File: src/rtl/eq_gain_ctrl_pkg.sv
// Shared constants for the equalizer user-interface block: button bit
// positions, saturation defaults, config item ids and handshake FSM states.
package eq_ui_pkg;

    // Bit positions on the button_ord bus
    localparam int BTN_UP0   = 0;
    localparam int BTN_UP1   = 1;
    localparam int BTN_UP2   = 2;
    localparam int BTN_DN0   = 3;
    localparam int BTN_DN1   = 4;
    localparam int BTN_DN2   = 5;
    localparam int BTN_ZERO0 = 6;
    localparam int BTN_ZERO1 = 7;
    localparam int BTN_ZERO2 = 8;
    localparam int BTN_MUTE  = 9;
    localparam int BTN_VOLDN = 10;
    localparam int BTN_VOLUP = 11;
    localparam int BTN_W     = 12;

    // Default saturation limits
    localparam int GAIN_MAX_DEF = 12;
    localparam int GAIN_MIN_DEF = -12;
    localparam int VOL_MAX_DEF  = 63;

    // Config item ids sent to the coefficient loader
    localparam logic [1:0] CFG_SEL_BAND0 = 2'd0;
    localparam logic [1:0] CFG_SEL_BAND1 = 2'd1;
    localparam logic [1:0] CFG_SEL_BAND2 = 2'd2;
    localparam logic [1:0] CFG_SEL_VOL   = 2'd3;

    // Handshake FSM state encoding
    localparam logic [0:0] ST_IDLE = 1'b0;
    localparam logic [0:0] ST_SEND = 1'b1;

    // Index of the lowest set bit; callers only use it when some bit is set
    function automatic logic [1:0] lowest_set(input logic [3:0] bits);
        logic [1:0] idx;
        idx = 2'd0;
        for (int i = 3; i >= 0; i--) begin
            if (bits[i]) begin
                idx = 2'(i);
            end
        end
        return idx;
    endfunction

endpackage

File: src/rtl/eq_gain_ctrl_if.sv
// Valid/ready config channel from the equalizer UI to the coefficient loader.
interface eq_gain_ctrl_if;

    logic       cfg_valid;
    logic       cfg_ready;
    logic [1:0] cfg_sel;
    logic [7:0] cfg_data;

    // UI side produces items
    modport master (
        output cfg_valid,
        output cfg_sel,
        output cfg_data,
        input  cfg_ready
    );

    // Loader side consumes items
    modport slave (
        input  cfg_valid,
        input  cfg_sel,
        input  cfg_data,
        output cfg_ready
    );

endinterface

File: src/rtl/eq_gain_ctrl_limiter.sv
// Auto-repeat limiter for the two held volume buttons. A single countdown
// timer gates both directions so a held button steps at most once per
// REPEAT_CYC cycles, and the first press steps immediately.
module btn_repeat_limiter #(
    parameter int REPEAT_CYC = 2500000
) (
    input  logic pclk,
    input  logic rst,
    input  logic vol_up_lvl,
    input  logic vol_dn_lvl,
    output logic step_up,
    output logic step_dn
);

    localparam int TMR_W = (REPEAT_CYC > 1) ? $clog2(REPEAT_CYC) : 1;
    localparam logic [TMR_W-1:0] TMR_LOAD = TMR_W'(REPEAT_CYC - 1);
    localparam logic [TMR_W-1:0] TMR_ONE  = TMR_W'(1);

    logic [TMR_W-1:0] timer;
    logic             timer_idle;
    logic             both_held;

    assign timer_idle = (timer == '0);
    assign both_held  = vol_up_lvl && vol_dn_lvl;

    // Both buttons together cancel each other, so only a lone button steps
    assign step_up = vol_up_lvl && !vol_dn_lvl && timer_idle;
    assign step_dn = vol_dn_lvl && !vol_up_lvl && timer_idle;

    // Reload on every step, otherwise count down; holding both freezes it
    always_ff @(posedge pclk) begin
        if (rst) begin
            timer <= '0;
        end else if (step_up || step_dn) begin
            timer <= TMR_LOAD;
        end else if (!both_held && !timer_idle) begin
            timer <= timer - TMR_ONE;
        end
    end

endmodule

File: src/rtl/eq_gain_ctrl.sv
// Equalizer user-interface state: three band gains, master volume and mute,
// driven by decoded touch buttons. Every setting that actually changes is
// marked dirty and pushed to the coefficient loader one item at a time.
module eq_gain_ctrl
    import eq_ui_pkg::*;
#(
    parameter int GAIN_W     = 5,
    parameter int GAIN_MAX   = GAIN_MAX_DEF,
    parameter int GAIN_MIN   = GAIN_MIN_DEF,
    parameter int VOL_W      = 6,
    parameter int VOL_MAX    = VOL_MAX_DEF,
    parameter int VOL_RST    = 32,
    parameter int REPEAT_CYC = 2500000
) (
    input  logic                     pclk,
    input  logic                     rst,
    input  logic [BTN_W-1:0]         button_ord,
    output logic signed [GAIN_W-1:0] gain0,
    output logic signed [GAIN_W-1:0] gain1,
    output logic signed [GAIN_W-1:0] gain2,
    output logic [VOL_W-1:0]         volume,
    output logic                     mute,
    eq_gain_ctrl_if.master           cfg
);

    localparam logic signed [GAIN_W-1:0] G_MAX = GAIN_W'(GAIN_MAX);
    localparam logic signed [GAIN_W-1:0] G_MIN = GAIN_W'(GAIN_MIN);
    localparam logic signed [GAIN_W-1:0] G_ONE = GAIN_W'(1);
    localparam logic [VOL_W-1:0]         V_MAX = VOL_W'(VOL_MAX);
    localparam logic [VOL_W-1:0]         V_RST = VOL_W'(VOL_RST);
    localparam logic [VOL_W-1:0]         V_ONE = VOL_W'(1);

    logic signed [GAIN_W-1:0] gain_q [3];
    logic signed [GAIN_W-1:0] gain_d [3];
    logic [2:0]               band_chg;
    logic [VOL_W-1:0]         vol_q;
    logic [VOL_W-1:0]         vol_d;
    logic                     vol_chg;
    logic                     mute_q;
    logic                     mute_tog;
    logic                     step_up;
    logic                     step_dn;
    logic [3:0]               set_dirty;

    logic [0:0]               state;
    logic [3:0]               dirty;
    logic [3:0]               dirty_clr;
    logic [1:0]               pick_sel;
    logic [7:0]               pick_data;
    logic [1:0]               sel_q;
    logic [7:0]               data_q;

    btn_repeat_limiter #(
        .REPEAT_CYC (REPEAT_CYC)
    ) u_limiter (
        .pclk       (pclk),
        .rst        (rst),
        .vol_up_lvl (button_ord[BTN_VOLUP]),
        .vol_dn_lvl (button_ord[BTN_VOLDN]),
        .step_up    (step_up),
        .step_dn    (step_dn)
    );

    // Next band gains: zero beats up/down, opposing presses cancel, ends saturate
    always_comb begin
        for (int k = 0; k < 3; k++) begin
            gain_d[k] = gain_q[k];
            if (button_ord[BTN_ZERO0 + k]) begin
                gain_d[k] = '0;
            end else if (button_ord[BTN_UP0 + k] && !button_ord[BTN_DN0 + k]) begin
                if (gain_q[k] < G_MAX) begin
                    gain_d[k] = gain_q[k] + G_ONE;
                end
            end else if (button_ord[BTN_DN0 + k] && !button_ord[BTN_UP0 + k]) begin
                if (gain_q[k] > G_MIN) begin
                    gain_d[k] = gain_q[k] - G_ONE;
                end
            end
            band_chg[k] = (gain_d[k] != gain_q[k]);
        end
    end

    // Next volume from the limiter's step pulses, clamped to 0..VOL_MAX
    always_comb begin
        vol_d = vol_q;
        if (step_up && (vol_q < V_MAX)) begin
            vol_d = vol_q + V_ONE;
        end else if (step_dn && (vol_q != '0)) begin
            vol_d = vol_q - V_ONE;
        end
        vol_chg = (vol_d != vol_q);
    end

    assign mute_tog  = button_ord[BTN_MUTE];
    assign set_dirty = {mute_tog | vol_chg, band_chg};

    // User-visible settings registers
    always_ff @(posedge pclk) begin
        if (rst) begin
            for (int k = 0; k < 3; k++) begin
                gain_q[k] <= '0;
            end
            vol_q  <= V_RST;
            mute_q <= 1'b0;
        end else begin
            for (int k = 0; k < 3; k++) begin
                gain_q[k] <= gain_d[k];
            end
            vol_q  <= vol_d;
            mute_q <= mute_q ^ mute_tog;
        end
    end

    assign gain0  = gain_q[0];
    assign gain1  = gain_q[1];
    assign gain2  = gain_q[2];
    assign volume = vol_q;
    assign mute   = mute_q;

    // Pick the lowest pending item and snapshot its payload for launch from IDLE
    always_comb begin
        pick_sel  = lowest_set(dirty);
        dirty_clr = '0;
        case (pick_sel)
            CFG_SEL_BAND0: pick_data = 8'(gain_q[0]);
            CFG_SEL_BAND1: pick_data = 8'(gain_q[1]);
            CFG_SEL_BAND2: pick_data = 8'(gain_q[2]);
            default:       pick_data = {mute_q, 1'b0, 6'(vol_q)};
        endcase
        if ((state == ST_IDLE) && (dirty != '0)) begin
            dirty_clr[pick_sel] = 1'b1;
        end
    end

    // Handshake FSM and dirty tracking; a fresh change beats the launch clear
    always_ff @(posedge pclk) begin
        if (rst) begin
            state  <= ST_IDLE;
            dirty  <= 4'b1111;
            sel_q  <= CFG_SEL_BAND0;
            data_q <= '0;
        end else begin
            dirty <= (dirty & ~dirty_clr) | set_dirty;
            case (state)
                ST_IDLE: begin
                    if (dirty != '0) begin
                        sel_q  <= pick_sel;
                        data_q <= pick_data;
                        state  <= ST_SEND;
                    end
                end
                ST_SEND: begin
                    if (cfg.cfg_ready) begin
                        state <= ST_IDLE;
                    end
                end
                default: state <= ST_IDLE;
            endcase
        end
    end

    assign cfg.cfg_valid = (state == ST_SEND);
    assign cfg.cfg_sel   = sel_q;
    assign cfg.cfg_data  = data_q;

endmodule

File: src/flat_wrapper.sv
// flat-port wrapper written by rule: the top's interface ports become plain ports
module eq_gain_ctrl_flat import eq_ui_pkg::*;
#(
    parameter int GAIN_W     = 5,
    parameter int GAIN_MAX   = GAIN_MAX_DEF,
    parameter int GAIN_MIN   = GAIN_MIN_DEF,
    parameter int VOL_W      = 6,
    parameter int VOL_MAX    = VOL_MAX_DEF,
    parameter int VOL_RST    = 32,
    parameter int REPEAT_CYC = 2500000
)
  (pclk, rst, button_ord, gain0, gain1, gain2, volume, mute, cfg_cfg_valid, cfg_cfg_sel, cfg_cfg_data, cfg_cfg_ready);
  eq_gain_ctrl_if cfg_i ();
  input  logic pclk;
  input  logic rst;
  input  logic [BTN_W-1:0] button_ord;
  output logic signed [GAIN_W-1:0] gain0;
  output logic signed [GAIN_W-1:0] gain1;
  output logic signed [GAIN_W-1:0] gain2;
  output logic [VOL_W-1:0] volume;
  output logic mute;
  output wire logic [$bits(cfg_i.cfg_valid)-1:0] cfg_cfg_valid;
  output wire logic [$bits(cfg_i.cfg_sel)-1:0] cfg_cfg_sel;
  output wire logic [$bits(cfg_i.cfg_data)-1:0] cfg_cfg_data;
  input wire logic [$bits(cfg_i.cfg_ready)-1:0] cfg_cfg_ready;
  assign cfg_cfg_valid = cfg_i.cfg_valid;
  assign cfg_cfg_sel = cfg_i.cfg_sel;
  assign cfg_cfg_data = cfg_i.cfg_data;
  assign cfg_i.cfg_ready = cfg_cfg_ready;
  eq_gain_ctrl #(.GAIN_W(GAIN_W), .GAIN_MAX(GAIN_MAX), .GAIN_MIN(GAIN_MIN), .VOL_W(VOL_W), .VOL_MAX(VOL_MAX), .VOL_RST(VOL_RST), .REPEAT_CYC(REPEAT_CYC)) u_core (.pclk(pclk), .rst(rst), .button_ord(button_ord), .gain0(gain0), .gain1(gain1), .gain2(gain2), .volume(volume), .mute(mute), .cfg(cfg_i));
endmodule
File: config.mk
export PLATFORM = asap7
export DESIGN_NAME = eq_gain_ctrl_flat
export DESIGN_NICKNAME = d
export VERILOG_FILES = /design/src/rtl/eq_gain_ctrl_pkg.sv /design/src/rtl/eq_gain_ctrl_if.sv /design/src/rtl/eq_gain_ctrl_limiter.sv /design/src/rtl/eq_gain_ctrl.sv /design/src/flat_wrapper.sv
export SDC_FILE = /design/constraint.sdc
export NUM_CORES = 1
export LEC_CHECK = 0
export BUFFER_PORTS_ARGS = -buffer_cell BUFx2_ASAP7_75t_R
export CAP_MARGIN = 20
export CORE_AREA = 1 1 10.8 11
export CORNER = TC
export CTS_BUF_LIST = BUFx8_ASAP7_75t_R
export DETAILED_ROUTE_END_ITERATION = 6
export DIE_AREA = 0 0 11.8 12
export GPL_TIMING_DRIVEN = 1
export PLACE_DENSITY = 0.81
export SLEW_MARGIN = 20
export SYNTH_ARGS = -nofsm -noshare
export SYNTH_HDL_FRONTEND = slang
export SYNTH_HIERARCHICAL = 1
export SYNTH_MINIMUM_KEEP_SIZE = 0
export SYNTH_SLANG_ARGS = --single-unit
File: constraint.sdc
# times in ps, capacitances in fF
create_clock -name pclk -period 1020 [get_ports pclk]
set_input_delay 102 -clock pclk [delete_from_list [all_inputs] [get_ports pclk]]
set_output_delay 102 -clock pclk [all_outputs]
set_load 3 [all_outputs]
Word-level counts from Yosys, hierarchy flattened
Memories as Yosys holds them, arrays and structs flattened.
Index checks and enable logic that the tools add are counted.
{"block": "word_totals", "ram_bits": 15, "reg_bits": 44, "output_inout_bits": 33, "mem_count": 1}
{"name": "u_core.gain_q", "words": 3, "word_bits": 5, "read_ports": 3, "rd_ports_with_merged_regs": 0, "wr": 3, "line_no": "eq_gain_ctrl.sv:33", "text": "logic signed [GAIN_W-1:0] gain_q [3];"}
{"block": "classes", "n_bitwise": 9, "eq_ne": 6, "n_mux": 36, "n_lt_le_gt_ge": 9, "n_addsub": 9, "reduce_logical": 34}
{"cell": "5-bit 2-to-1 mux", "n": 18}
{"cell": "22-bit 2-to-1 mux", "n": 2}
{"cell": "8-bit one-hot mux with 3 select lines", "n": 1}
{"cell": "22-bit zero test", "n": 1}
{"cell": "22-bit by 1-bit subtractor with 22-bit output (second input constant)", "n": 1}
{"cell": "1-bit logical AND", "n": 16}
{"cell": "5-bit by 2-bit adder with 5-bit output (second input constant)", "n": 3}
{"cell": "5-bit greater-than comparator (second input constant)", "n": 3}
{"cell": "5-bit less-than comparator (second input constant)", "n": 3}
{"cell": "5-bit inequality test", "n": 3}
{"cell": "5-bit by 2-bit subtractor with 5-bit output (second input constant)", "n": 3}
{"cell": "6-bit 2-to-1 mux", "n": 2}
{"cell": "1-bit zero test", "n": 10}
{"cell": "2-bit 2-to-1 mux", "n": 4}
{"cell": "6-bit by 1-bit adder with 6-bit output (second input constant)", "n": 1}
{"cell": "6-bit less-than comparator (second input constant)", "n": 1}
{"cell": "1-bit 2-to-1 mux", "n": 6}
{"cell": "6-bit inequality test", "n": 1}
{"cell": "6-bit nonzero test", "n": 1}
{"cell": "6-bit by 1-bit subtractor with 6-bit output (second input constant)", "n": 1}
{"cell": "4-bit bitwise AND", "n": 1}
{"cell": "4-bit 2-to-1 mux", "n": 1}
{"cell": "4-bit NOT", "n": 1}
{"cell": "1-bit OR", "n": 4}
{"cell": "other kinds (15)", "n": 15}

Logic depth before layout (Yosys ltp)
Gate-level depths: netlist (run 1).
{"block": "depth", "word_depth": 12, "depth_mapped": 10}

By module
The synthesis (run 1) kept the hierarchy.
{"mod": "eq_gain_ctrl", "seq_area_each_um2": 10.789, "area_per_inst_um2": 37.135, "cells_per_inst": 312, "instances": 1}
{"mod": "btn_repeat_limiter", "seq_area_each_um2": 6.415, "area_per_inst_um2": 18.385, "cells_per_inst": 133, "instances": 1}

Worst setup path after synthesis (run 1)
Ideal clock, no wire load.
{"block": "synth_timing", "path_kind": "flip-flop to flip-flop", "start": "register u_core.u_limiter.timer[16]", "end": "register u_core.vol_q[4], in the netlist u_core/volume[4]", "arrival_time_ps": 348.3, "stages_incl_launch_ff": 10, "slack_ps": 654.4, "n_path_buf": 1, "setup_ps": 17.3, "path_cell_list": "DFFHQNx1 -> AND5x1 -> AND4x2 -> BUFx6f -> AND4x2 -> OA21x2 -> AND3x1 -> AO22x1 -> XNOR2x1 -> AND2x2"}
{"element": "start, declared", "line_no": "eq_gain_ctrl_limiter.sv:19", "text": "logic [TMR_W-1:0] timer;"}
{"element": "start signal, assigned", "line_no": "eq_gain_ctrl_limiter.sv:37", "text": "timer <= timer - TMR_ONE;"}
{"element": "22-bit zero test", "line_no": "eq_gain_ctrl_limiter.sv:23", "text": "assign timer_idle = (timer == '0);"}
{"element": "1-bit logical AND", "line_no": "eq_gain_ctrl_limiter.sv:27", "text": "assign step_up = vol_up_lvl && !vol_dn_lvl && timer_idle;"}
{"element": "net u_core.step_up", "line_no": "eq_gain_ctrl.sv:41", "text": "logic step_up;"}
{"element": "1-bit logical AND", "line_no": "eq_gain_ctrl.sv:86", "text": "if (step_up && (vol_q < V_MAX)) begin"}
{"element": "6-bit 2-to-1 mux", "line_no": "eq_gain_ctrl.sv:86"}
{"element": "end signal, assigned", "line_no": "eq_gain_ctrl.sv:109", "text": "vol_q <= vol_d;"}
{"element": "end, declared", "line_no": "eq_gain_ctrl.sv:36", "text": "logic [VOL_W-1:0] vol_q;"}
The timed path passes the listed nets, and every way through them passes these cells.
A chain may end at the register's enable or synchronous reset.

Worst setup path after layout (run 1)
Same ends and word-level chain as after synthesis.

==> impl_results.md, run 1 <==
* Slowest cell on crit path: DFFHQNx1
* Xor/xnor cell area share of the yosys netlist at 0.0964
* Pwr dens at 5190 nW/µm²
* Routed M2 length at 393 µm
* Setup CP Type: register to register
* Pint at 0.000202 W
* Period minus WS final at 377 ps
* Post-synthesis simple-gate area fraction at 0.269
* Compound-cell area share of the yosys netlist at 0.236
* Clock Sinks at 59
* Synthesized flop and latch total at 59
* Hold path cells at 1
* CTS Buf Count at 9
* Later-pin clock latency in the skew report at 52 ps
* I/O Buffers at 47
* Via count at 3971
* Status: complete, no violations
* Die width at 11.8 µm
* Post-synth net total at 460
* Worst slew margin at 0.497
* Clock tree buffer depth at 2
* Post-DR wirelength/cell at 1.77 µm
* Share of power burned in combinational logic at 0.450
* H-tree depth at 3
* Hold Path Class: register to register
* DR WL M3 at 472 µm
* Startpoint Class: register
* Core area at 95.0 µm²
* Vias in the first global route at 3677
* Critical path's top delay family: simple AND/OR/NAND/NOR gates
* Post_cts resized at 0
* Largest net degree at the start of global routing at 28
* WL M4 at 89 µm
* Residual DRC count at 0
* Die Ht at 12 µm
* First-pass GRT wire length at 1630 µm
* Arr. time, crit path at 417 ps
* Total gr overflow at 0
* Switching Share at 0.364
* Cells after Synth at 445
* Worst setup EP type: register
* CP Cell Sequence: AND5x1 -> AND4x2 -> AND4x2 -> OA21x2 -> AND3x1 -> AO22x1 -> XNOR2x1 -> AND2x2
* Clk network pwr share at 0.202
* Vias per std cell at 7.15
* Clk pin slew, worst setup/hold paths at 14 ps
* Clock root buffer: BUFx8
* Synth Area per Inst at 0.125 µm²
* Share of cells above drive strength 1 at 0.383
* Fmax at 2650 MHz
* Period Utilization, post-route at 0.369
* Post-synthesis instance area at 55.5 µm²
* Placed cells at 540
* Largest family of logic cells by synthesized area: simple AND/OR/NAND/NOR gates
* Starting density of the core at 0.584
* Final-report max-slew violation count at 0
* Psw at 0.000115 W
* Worst R2R Path Depth at 8
* DRT iter0 DRCs at 110
* Critical path depth in cells at 8
* Routed wire length at 982 µm
* Lkg Pwr at 54.9 nW
* Sequential fraction of design power at 0.347
* Worst Clk Skew at 3.18 ps
* Crit path max fanout at 14
* Tightest Pin Transition at 161 ps
* Synthesis Warnings at 35
* Worst path max stage delay at 68 ps
* Antenna Cells at 0
* Non-filler cells, final at 555
* Setup Viol. Count Final at 0
* Antenna-violating nets left at 0
* Area Growth Syn to Fin at 9.98%
* Die area at 142 µm²
* GRT Total Usage at 0.0875
* Worst Path Required at 1060 ps
* Initial DRT Pass Iterations at 4
* Worst path bufs/invs at 0
* # rows at 36
* Hold Fails Final Rpt at 0
* CP dominant cell by count: AND4x2
* Peak supply drop at 2.58 mV
* Routability cong. at 0.559
* Hold_buf cts at 0
* Final setup TNS at 0 ps
* # nets final at 494
* Max Cap Viol at 0
* Fraction of the mapped netlist area in adder cells at 0
* Netlist cell types at 41
* Sequential area share after synthesis at 0.310
* TritonCTS clock tree: built
* Unrepaired setup endpoints after global routing: false
* Setup Fix Bufs, Post-CTS at 0
* I/O pins at 48
* Post-DP HPWL at 756 µm
final cells by class:
class	count	area [µm²]
Fill cell	529	33.9
Inverter	60	2.68
Multi-Input combinational cell	302	33.4
Sequential cell	59	17.2
Clock inverter	4	0.306
Clock buffer	11	1.92
Timing Repair Buffer	47	3.43
Tap cell	72	2.10
Yosys cell counts:
master / count / area, µm²
OR3x1: 17 / 1.49
INVx1: 58 / 2.54
AOI211x1: 3 / 0.525
AO21x2: 1 / 0.102
OR5x1: 3 / 0.350
XNOR2x1: 4 / 0.700
AND2x2: 31 / 2.71
AND4x2: 6 / 0.700
AND3x2: 2 / 0.204
DFFHQNx1: 59 / 17.2
AOI22x1: 1 / 0.146
AOI221x1: 3 / 0.612
OR4x2: 2 / 0.233
AND4x1: 9 / 0.919
OR4x1: 5 / 0.510
BUFx3: 4 / 0.350
OA221x2: 1 / 0.233
BUFx4f: 1 / 0.117
INVx3: 2 / 0.146
NOR2x1: 19 / 1.66
AND5x1: 3 / 0.350
AO221x1: 6 / 0.875
OA211x2: 11 / 1.28
BUFx6f: 5 / 0.729
OR2x2: 13 / 1.14
NAND2x1: 24 / 2.10
NAND3x1: 6 / 0.962
OAI22x1: 2 / 0.292
AND3x1: 15 / 1.31
XOR2x2: 3 / 0.481
BUFx2: 14 / 1.02
AO32x1: 4 / 0.467
AND2x4: 1 / 0.146
XNOR2x2: 26 / 4.17
NOR3x1: 1 / 0.160
AOI21x1: 22 / 2.57
AO21x1: 25 / 2.19
OAI21x1: 6 / 0.700
OA21x2: 20 / 2.04
AO22x1: 3 / 0.394
OA222x2: 4 / 0.700
state kept, by name (all words and copies together), names as in the netlist:
register,cells
u_core/u_limiter/timer,22
u_core/gain_q,15
u_core/cfg.cfg_data,8
u_core/volume,6
u_core/dirty,4
u_core/cfg.cfg_sel,2
u_core/cfg.cfg_valid,1
u_core/mute,1
layout by cell type, fill, tap and decap left out, drive strengths merged, types with 19 or more instances in the layout:
cell	n
INV	64
NAND2	24
OA21	20
AOI21	22
BUF	58
NOR2	19
AND2	32
XNOR2	30
AO21	26
DFFHQN	59
kinds of logic after synthesis:
logic type / after synthesis
buffers and inverters: 84
DFF: 59
xor gates and xnor gates: 33
and+or+nand+nor: 157
AOI/OAI and AO/OA: 112
metal layers:
layer	track usage	part of all wire
M6	0	0
M3	0.167	0.48
M4	0.0320	0.091
M5	0.0271	0.029
M7	0	0
M2	0.202	0.40
power groups by stage:
stage                      clock, W  combinational [W]  sequential (W)
after detailed placement          0           0.000142        0.000112
after global routing      0.0000671           0.000149        0.000111
after global placement            0           0.000141        0.000112
after CTS                 0.0000647           0.000142        0.000110
final                     0.0000642           0.000143        0.000110
after floorplan                   0           0.000144        0.000105
worst reg2reg max path: cells and delay by family, from the launching register on:
kind / cells / stage delay, ps
flops: 1 / 68
simple gates: 5 / 218
compound gates: 2 / 57
xor+xnor: 1 / 23
stage by stage:
stage	instance area (µm²)	hold slack, ps	util	total power, W	setup slack, ps
floorplan	55.5	56.8	-	0.000249	654
global placement	58.8	58.9	0.619	0.000252	649
detailed placement	58.8	60.7	0.619	0.000254	642
CTS	61.1	61.3	0.643	0.000317	646
global route	61.1	62.8	0.643	0.000327	635
finish	61.1	60.2	0.643	0.000317	643
final timing paths:
check | from | end | slack, ps
setup / recovery | u_core/u_limiter/timer[16]$_SDFFE_PP0P_ | u_core/volume[4]$_SDFF_PP0_ | 643
hold reg to reg | u_core/cfg.cfg_data[6]$_SDFFE_PP0P_ | u_core/cfg.cfg_data[6]$_SDFFE_PP0P_ | 60
hold / removal | u_core/cfg.cfg_data[6]$_SDFFE_PP0P_ | u_core/cfg.cfg_data[6]$_SDFFE_PP0P_ | 60
setup reg to reg | u_core/u_limiter/timer[16]$_SDFFE_PP0P_ | u_core/volume[4]$_SDFF_PP0_ | 643
No activity file was read; power rests on OpenSTA's default activity.
==> run 2: changes to the inputs <==
Clock period 1020 ps to 355 ps, I/O delays scaled along.
==> run 2 against run 1 <==
  * Critical path depth unchanged
  * Fmax increased by 12%
  * Clock skew decreased by 0.26 ps
  * Cell count increased by 2.5%
  * Sequential power increased to 2.8 times the previous value
  * Hold slack got worse by 47 ps
  * Worst setup slack got worse by 620 ps
  * Count of clock-buffer cells in the layout unchanged
  * Die area unchanged
  * Global-route usage increased by 0.34 points
  * Critical path type unchanged
==> impl_results.md, run 2 (synthesized netlist as in run 1, its figures left out) <==
* Status: complete, no violations
* Placed cells at 553 (+2.4%)
* Clk pin slew, worst setup/hold paths at 15 ps (about the same)
* DRT iter0 DRCs at 99 (-10%)
* Period minus WS final at 336 ps (-40.6 ps)
* Largest reg by FF count: u_core/u_limiter/timer
* Vias per std cell at 7.10 (-0.77%)
* Place WS at 16.8 ps (-625 ps)
* Crit path max fanout at 4 (-10)
* Initial DRT Pass Iterations at 3 (-1)
* CTS Buf Count at 9 (unchanged)
* Pwr dens at 15200 nW/µm² (+190%)
* FF-to-FF setup slack at 19 ps (-624 ps)
* Routed wire length at 1030 µm (+4.9%)
* Unrepaired setup endpoints after global routing: false
* Routability cong. at 0.562 (+0.55%)
* H-tree depth at 3 (unchanged)
* Share of cells above drive strength 1 at 0.400 (+0.0174)
* # rows at 36 (unchanged)
* Starting density of the core at 0.584 (unchanged)
* Setup CP Type: register to register
* # nets final at 507 (+2.6%)
* Die width at 11.8 µm (unchanged)
* I/O Buffers at 47 (unchanged)
* Final-report max-slew violation count at 0 (unchanged)
* Vias in the first global route at 3830 (+4.2%)
* Via count at 4040 (+1.7%)
* Setup Viol. Count Final at 0 (unchanged)
* TritonCTS clock tree: built
* Setup Fix Bufs, Post-CTS at 0 (unchanged)
* Period Utilization, post-route at 0.947 (+0.578)
* Fmax at 2970 MHz (+12%)
* Peak supply drop at 7.15 mV (+180%)
* Core area at 95.0 µm² (unchanged)
* Final setup TNS at 0 ps (unchanged)
* Worst Clk Skew at 2.92 ps (-0.261 ps)
* Antenna-violating nets left at 0 (unchanged)
* Clock Sinks at 59 (unchanged)
* Arr. time, crit path at 377 ps (-40 ps)
* Post_cts resized at 0 (unchanged)
* Hold Path Class: input pin to register
* Number of flip-flops in the largest register at 22 (unchanged)
* Residual DRC count at 0 (unchanged)
* Later-pin clock latency in the skew report at 53 ps (about the same)
* Clock tree buffer depth at 2 (unchanged)
* Die Ht at 12 µm (unchanged)
* Worst Path Required at 395 ps (-664 ps)
* Antenna Cells at 0 (unchanged)
* Lkg Pwr at 57.0 nW (+3.9%)
* Commonest non-fill, non-tap cells in the layout: INVx1 (59), DFFHQNx1 (59), BUFx2 (47), AND2x2 (31), XNOR2x2 (26)
* Worst slew margin at 0.685 (+0.188)
* Tightest Pin Transition at 101 ps (-60.1 ps)
* Startpoint Class: register
* First-pass GRT wire length at 1710 µm (+4.5%)
* Die area at 142 µm² (unchanged)
* Area Growth Syn to Fin at 12.1%
* Total gr overflow at 0 (unchanged)
* PnR worst setup slack at 18.8 ps (-624 ps)
* Max Cap Viol at 0 (unchanged)
* Hold Fails Final Rpt at 0 (unchanged)
* GRT Total Usage at 0.0909 (+0.00343)
* I/O pins at 48 (unchanged)
* Post-DR wirelength/cell at 1.81 µm (+2.3%)
* Non-filler cells, final at 569 (+2.5%)
* Worst setup EP type: register
* Post-DP HPWL at 793 µm (+4.9%)
* Largest net degree at the start of global routing at 17 (-39%)
* Clock root buffer: BUFx8
* Hold_buf cts at 0 (unchanged)
[run 2: cell types whose count changed in the layout (fill, tap and decap cells not counted), sizes merged]
cell  delta
INV      +1
BUF     +13
[run 2: per-layer routing]
layer,vias to the layer above,global-route usage,wire (µm)
M7,-,0,0
M6,0,0,0
M5,0,0.0288,31
M4,35,0.0255,96
M3,231,0.179,500
M2,2156,0.211,403
M1,1618,-,-
[run 2: layout make-up]
type	count	area, µm²
multi-input combinational	302	33.4
fill	504	32.8
sequential	59	17.2
timing repair buffer	60	4.56
inverter	60	2.68
tap	72	2.10
clock buffer	11	1.92
clock inverter	5	0.335
[run 2: worst max-delay path, cell delays in order, from the launching register on]
cell and delay, ps:
DFFHQNx1 62, AND5x1 50, AND4x2 44, AND4x2 42
OA21x2 28, AND3x1 29, AO22x2 25, XNOR2x1 21
AND2x2 23
[run 2: worst paths after layout]
| kind | startpoint | end | cells after the start |
|---|---|---|---|
| worst min-delay path | cfg_cfg_ready | u_core/cfg.cfg_valid$_SDFF_PP0_ | 3 |
| worst max-delay path | u_core/u_limiter/timer[20]$_SDFFE_PP0P_ | u_core/volume[4]$_SDFF_PP0_ | 8 |
| worst min register to register | u_core/cfg.cfg_data[6]$_SDFFE_PP0P_ | u_core/cfg.cfg_data[6]$_SDFFE_PP0P_ | 1 |
| worst max register to register | u_core/u_limiter/timer[20]$_SDFFE_PP0P_ | u_core/volume[4]$_SDFF_PP0_ | 8 |
[run 2: report_power, final]
part / total [W] / internal (W) / switching, W
Sequential: 0.000306 / 0.000265 / 0.0000410
Clock: 0.000186 / 0.000109 / 0.0000769
Combinational: 0.000456 / 0.000229 / 0.000228
Total: 0.000949 / 0.000603 / 0.000346
[run 2: metrics by stage]
stage	util	hold WS, ps	instance area, µm²	power, W
after floorplan	-	32.4	55.5	0.000716
after global placement	0.631	59.1	60.0	0.000759
after detailed placement	0.631	60.4	60.0	0.000764
after CTS	0.655	13.1	62.2	0.000949
after global routing	0.655	10.6	62.2	0.000979
final	0.655	13.3	62.2	0.000949
==> run 3: changes to the inputs <==
Settings changed: CORE_AREA 1 1 10.8 11 to 1 1 10.7 10.9, DIE_AREA 0 0 11.8 12 to 0 0 11.7 11.9, PLACE_DENSITY 0.81 to 0.82, SYNTH_HIERARCHICAL 1 to unset, SYNTH_MINIMUM_KEEP_SIZE 0 to unset.
==> run 3 against run 2 <==
  * Sequential share of layout area rose by 0.56 points
  * Non-clock buffer count fell by 12
  * Combinational power fell by 23%
  * Cell area fell by 2.0%
  * Clock skew rose by 0.14 ps
  * First-iteration DRC count fell by 18%
  * Sequential power rose by 2%
  * Global-route usage barely moved
  * Synthesized cell count rose by 1.3%
  * Via count fell by 2.7%
  * Fmax rose by 8.9%
  * Hold slack got worse by 1.9 ps
  * Critical endpoint is now u_core.volume[3]$_SDFF_PP0_
==> impl_results.md, run 3 <==
* H-tree depth at 3 (unchanged)
* Worst Clk Skew at 3.06 ps (+0.136 ps)
* FF-to-FF setup slack at 46 ps (+28 ps)
* Final-report max-slew violation count at 0 (unchanged)
* Place WS at 46.8 ps (+30.0 ps)
* Setup CP Type: register to register
* GRT Total Usage at 0.0914 (+0.000493)
* Worst Path Required at 396 ps (about the same)
* Post-synthesis instance area at 54.9 µm² (-1.1%)
* I/O pins at 48 (unchanged)
* Fmax at 3240 MHz (+8.9%)
* Period Utilization, post-route at 0.869 (-0.0777)
* Netlist cell types at 36 (-12%)
* Max Cap Viol at 0 (unchanged)
* Arr. time, crit path at 349 ps (-27 ps)
* Area leader, netlist: DFFHQNx1
* Period minus WS final at 309 ps (-27.6 ps)
* Synthesized flop and latch total at 59 (unchanged)
* Area Growth Syn to Fin at 11.1%
* Total gr overflow at 0 (unchanged)
* Worst setup EP type: register
* Largest reg by FF count: u_core.u_limiter.timer
* Commonest non-fill, non-tap cells in the layout: INVx1 (64), DFFHQNx1 (59), BUFx2 (47), OA21x2 (32), AND2x2 (31)
* Antenna-violating nets left at 0 (unchanged)
* Peak supply drop at 4.34 mV (-39%)
* First-pass GRT wire length at 1670 µm (-2.5%)
* Unrepaired setup endpoints after global routing: false
* Starting density of the core at 0.584 (about the same)
* Clk pin slew, worst setup/hold paths at 14 ps (about the same)
* Number of flip-flops in the largest register at 22 (unchanged)
* Core area at 94.0 µm² (-1.1%)
* Pwr dens at 13900 nW/µm² (-8.9%)
* # nets final at 501 (-1.2%)
* Antenna Cells at 0 (unchanged)
* Cell with the most instances after synthesis: INVx1
* Crit path max fanout at 8 (+4)
* Die area at 139 µm² (-1.7%)
* Largest net degree at the start of global routing at 27 (+10)
* Clock tree buffer depth at 2 (unchanged)
* Setup Viol. Count Final at 0 (unchanged)
* Final setup TNS at 0 ps (unchanged)
* Asr flop ratio synth at 0 (unchanged)
* Lkg Pwr at 55.1 nW (-3.3%)
* Residual DRC count at 0 (unchanged)
* PnR worst setup slack at 46.3 ps (+27.6 ps)
* DRT iter0 DRCs at 81 (-18%)
* Later-pin clock latency in the skew report at 53 ps (about the same)
* Initial DRT Pass Iterations at 4 (+1)
* Die Ht at 11.9 µm (-0.83%)
* Hold_buf cts at 0 (unchanged)
* Hold Path Class: input pin to register
* Synth Area per Inst at 0.122 µm² (-2.4%)
* Routed wire length at 1010 µm (-1.7%)
* Setup Fix Bufs, Post-CTS at 0 (unchanged)
* Clock root buffer: BUFx8
* TritonCTS clock tree: built
* Hold Fails Final Rpt at 0 (unchanged)
* Synth area leaders: DFFHQNx1 (31%), OA21x2 (5.9%), INVx1 (5.0%), AND2x2 (4.9%), XNOR2x2 (4.7%)
* Via count at 3932 (-2.7%)
* Share of cells above drive strength 1 at 0.359 (-0.0412)
* Post-synth top cells: INVx1 (63), DFFHQNx1 (59), OA21x2 (32)
* Most common cell after layout, fill and taps aside: INVx1
* Status: complete, no violations
* Post_cts resized at 0 (unchanged)
* I/O Buffers at 47 (unchanged)
* Startpoint Class: register
* Vias per std cell at 7.00 (-1.5%)
* Placed cells at 547 (-1.1%)
* Top FF cell, synth: DFFHQNx1
* Post-synth net total at 466 (+1.3%)
* Post-DR wirelength/cell at 1.80 µm (-0.43%)
* Tightest Pin Transition at 94.7 ps (-6.13 ps)
* Post-DP HPWL at 761 µm (-4.1%)
* # rows at 36 (unchanged)
* Worst slew margin at 0.704 (+0.0192)
* Clock Sinks at 59 (unchanged)
* Routability cong. at 0.564 (+0.41%)
* Die width at 11.7 µm (-0.85%)
* CTS Buf Count at 9 (unchanged)
* Sequential area share after synthesis at 0.313 (+0.00354)
* Non-filler cells, final at 562 (-1.2%)
* Vias in the first global route at 3806 (-0.63%)
* Top-area cell type share of the netlist area at 0.313 (+0.00354)
* Final hold slack at 11.4 ps (-1.89 ps)
* Synthesis Warnings at 2 (-94%)
* Cells after Synth at 451 (+1.3%)
-- run 3: cell types whose count changed in the layout (fill, tap and decap cells not counted), moves of 7 or more --
| cell | previous run | this run |
|---|---|---|
| AND3x1 | 15 | 28 |
| AOI21x1 | 22 | 12 |
| BUFx3 | 13 | 1 |
| NAND2x1 | 24 | 17 |
| OA21x2 | 20 | 32 |
| OAI21x1 | 6 | 13 |
| OR2x2 | 13 | 4 |
| XNOR2x1 | 4 | 11 |
| XNOR2x2 | 26 | 16 |
-- run 3: worst max-delay path: stages, from the launching register on --
cell and delay [ps]:
DFFHQNx1 71, AND5x2 53, AND5x2 55, AND4x1 38
AO32x1 31, XNOR2x1 24, AND2x4 22
-- run 3: final timing paths --
path                                               start                                  end  depth (start not counted)
setup / recovery  u_core.u_limiter.timer[1]$_SDFFE_PP0P_          u_core.volume[3]$_SDFF_PP0_                          6
hold / removal                             button_ord[7]       u_core.gain_q[0][5]$_SDFF_PP0_                          3
setup reg to reg  u_core.u_limiter.timer[1]$_SDFFE_PP0P_          u_core.volume[3]$_SDFF_PP0_                          6
hold reg to reg      u_core.cfg.cfg_data[6]$_SDFFE_PP0P_  u_core.cfg.cfg_data[6]$_SDFFE_PP0P_                          1
-- run 3: logic make-up (layout without fill, tap and decap cells) --
group                  after synthesis  in the layout  share of synthesized area
AND/OR/NAND/NOR                    159            159                      0.279
flip-flops                          59             59                      0.313
AO/OA/AOI/OAI                      115            115                      0.235
buffers and inverters               89            128                     0.0845
XOR/XNOR                            29             29                     0.0879
-- run 3: layout make-up --
class,instances,area [µm²]
Clock buffer,12,2.10
Sequential cell,59,17.2
Clock inverter,3,0.160
Timing Repair Buffer,48,3.51
Tap cell,72,2.10
Inverter,65,2.87
Fill cell,528,33.0
Multi-Input combinational cell,303,33.1
-- run 3: stage by stage --
step                 util  total power (W)  area (µm²)
finish              0.649         0.000847        61.0
global route        0.649         0.000875        61.0
CTS                 0.649         0.000848        61.0
detailed placement  0.625         0.000664        58.7
global placement    0.625         0.000658        58.7
floorplan               -         0.000629        54.9
-- run 3: where the power goes --
part           internal [W]  total [W]  switching (W)
clock network      0.000116   0.000188      0.0000721
logic              0.000178   0.000349       0.000170
registers          0.000263   0.000311      0.0000482
total              0.000557   0.000847       0.000291
-- run 3: layer usage --
| layer | up-vias | wire (µm) | GRT usage |
|---|---|---|---|
| M2 | 2084 | 369 | 0.197 |
| M5 | 3 | 36 | 0.0308 |
| M7 | - | 0 | 0 |
| M4 | 40 | 92 | 0.0223 |
| M1 | 1594 | - | - |
| M6 | 0 | 3 | 0 |
| M3 | 211 | 510 | 0.193 |
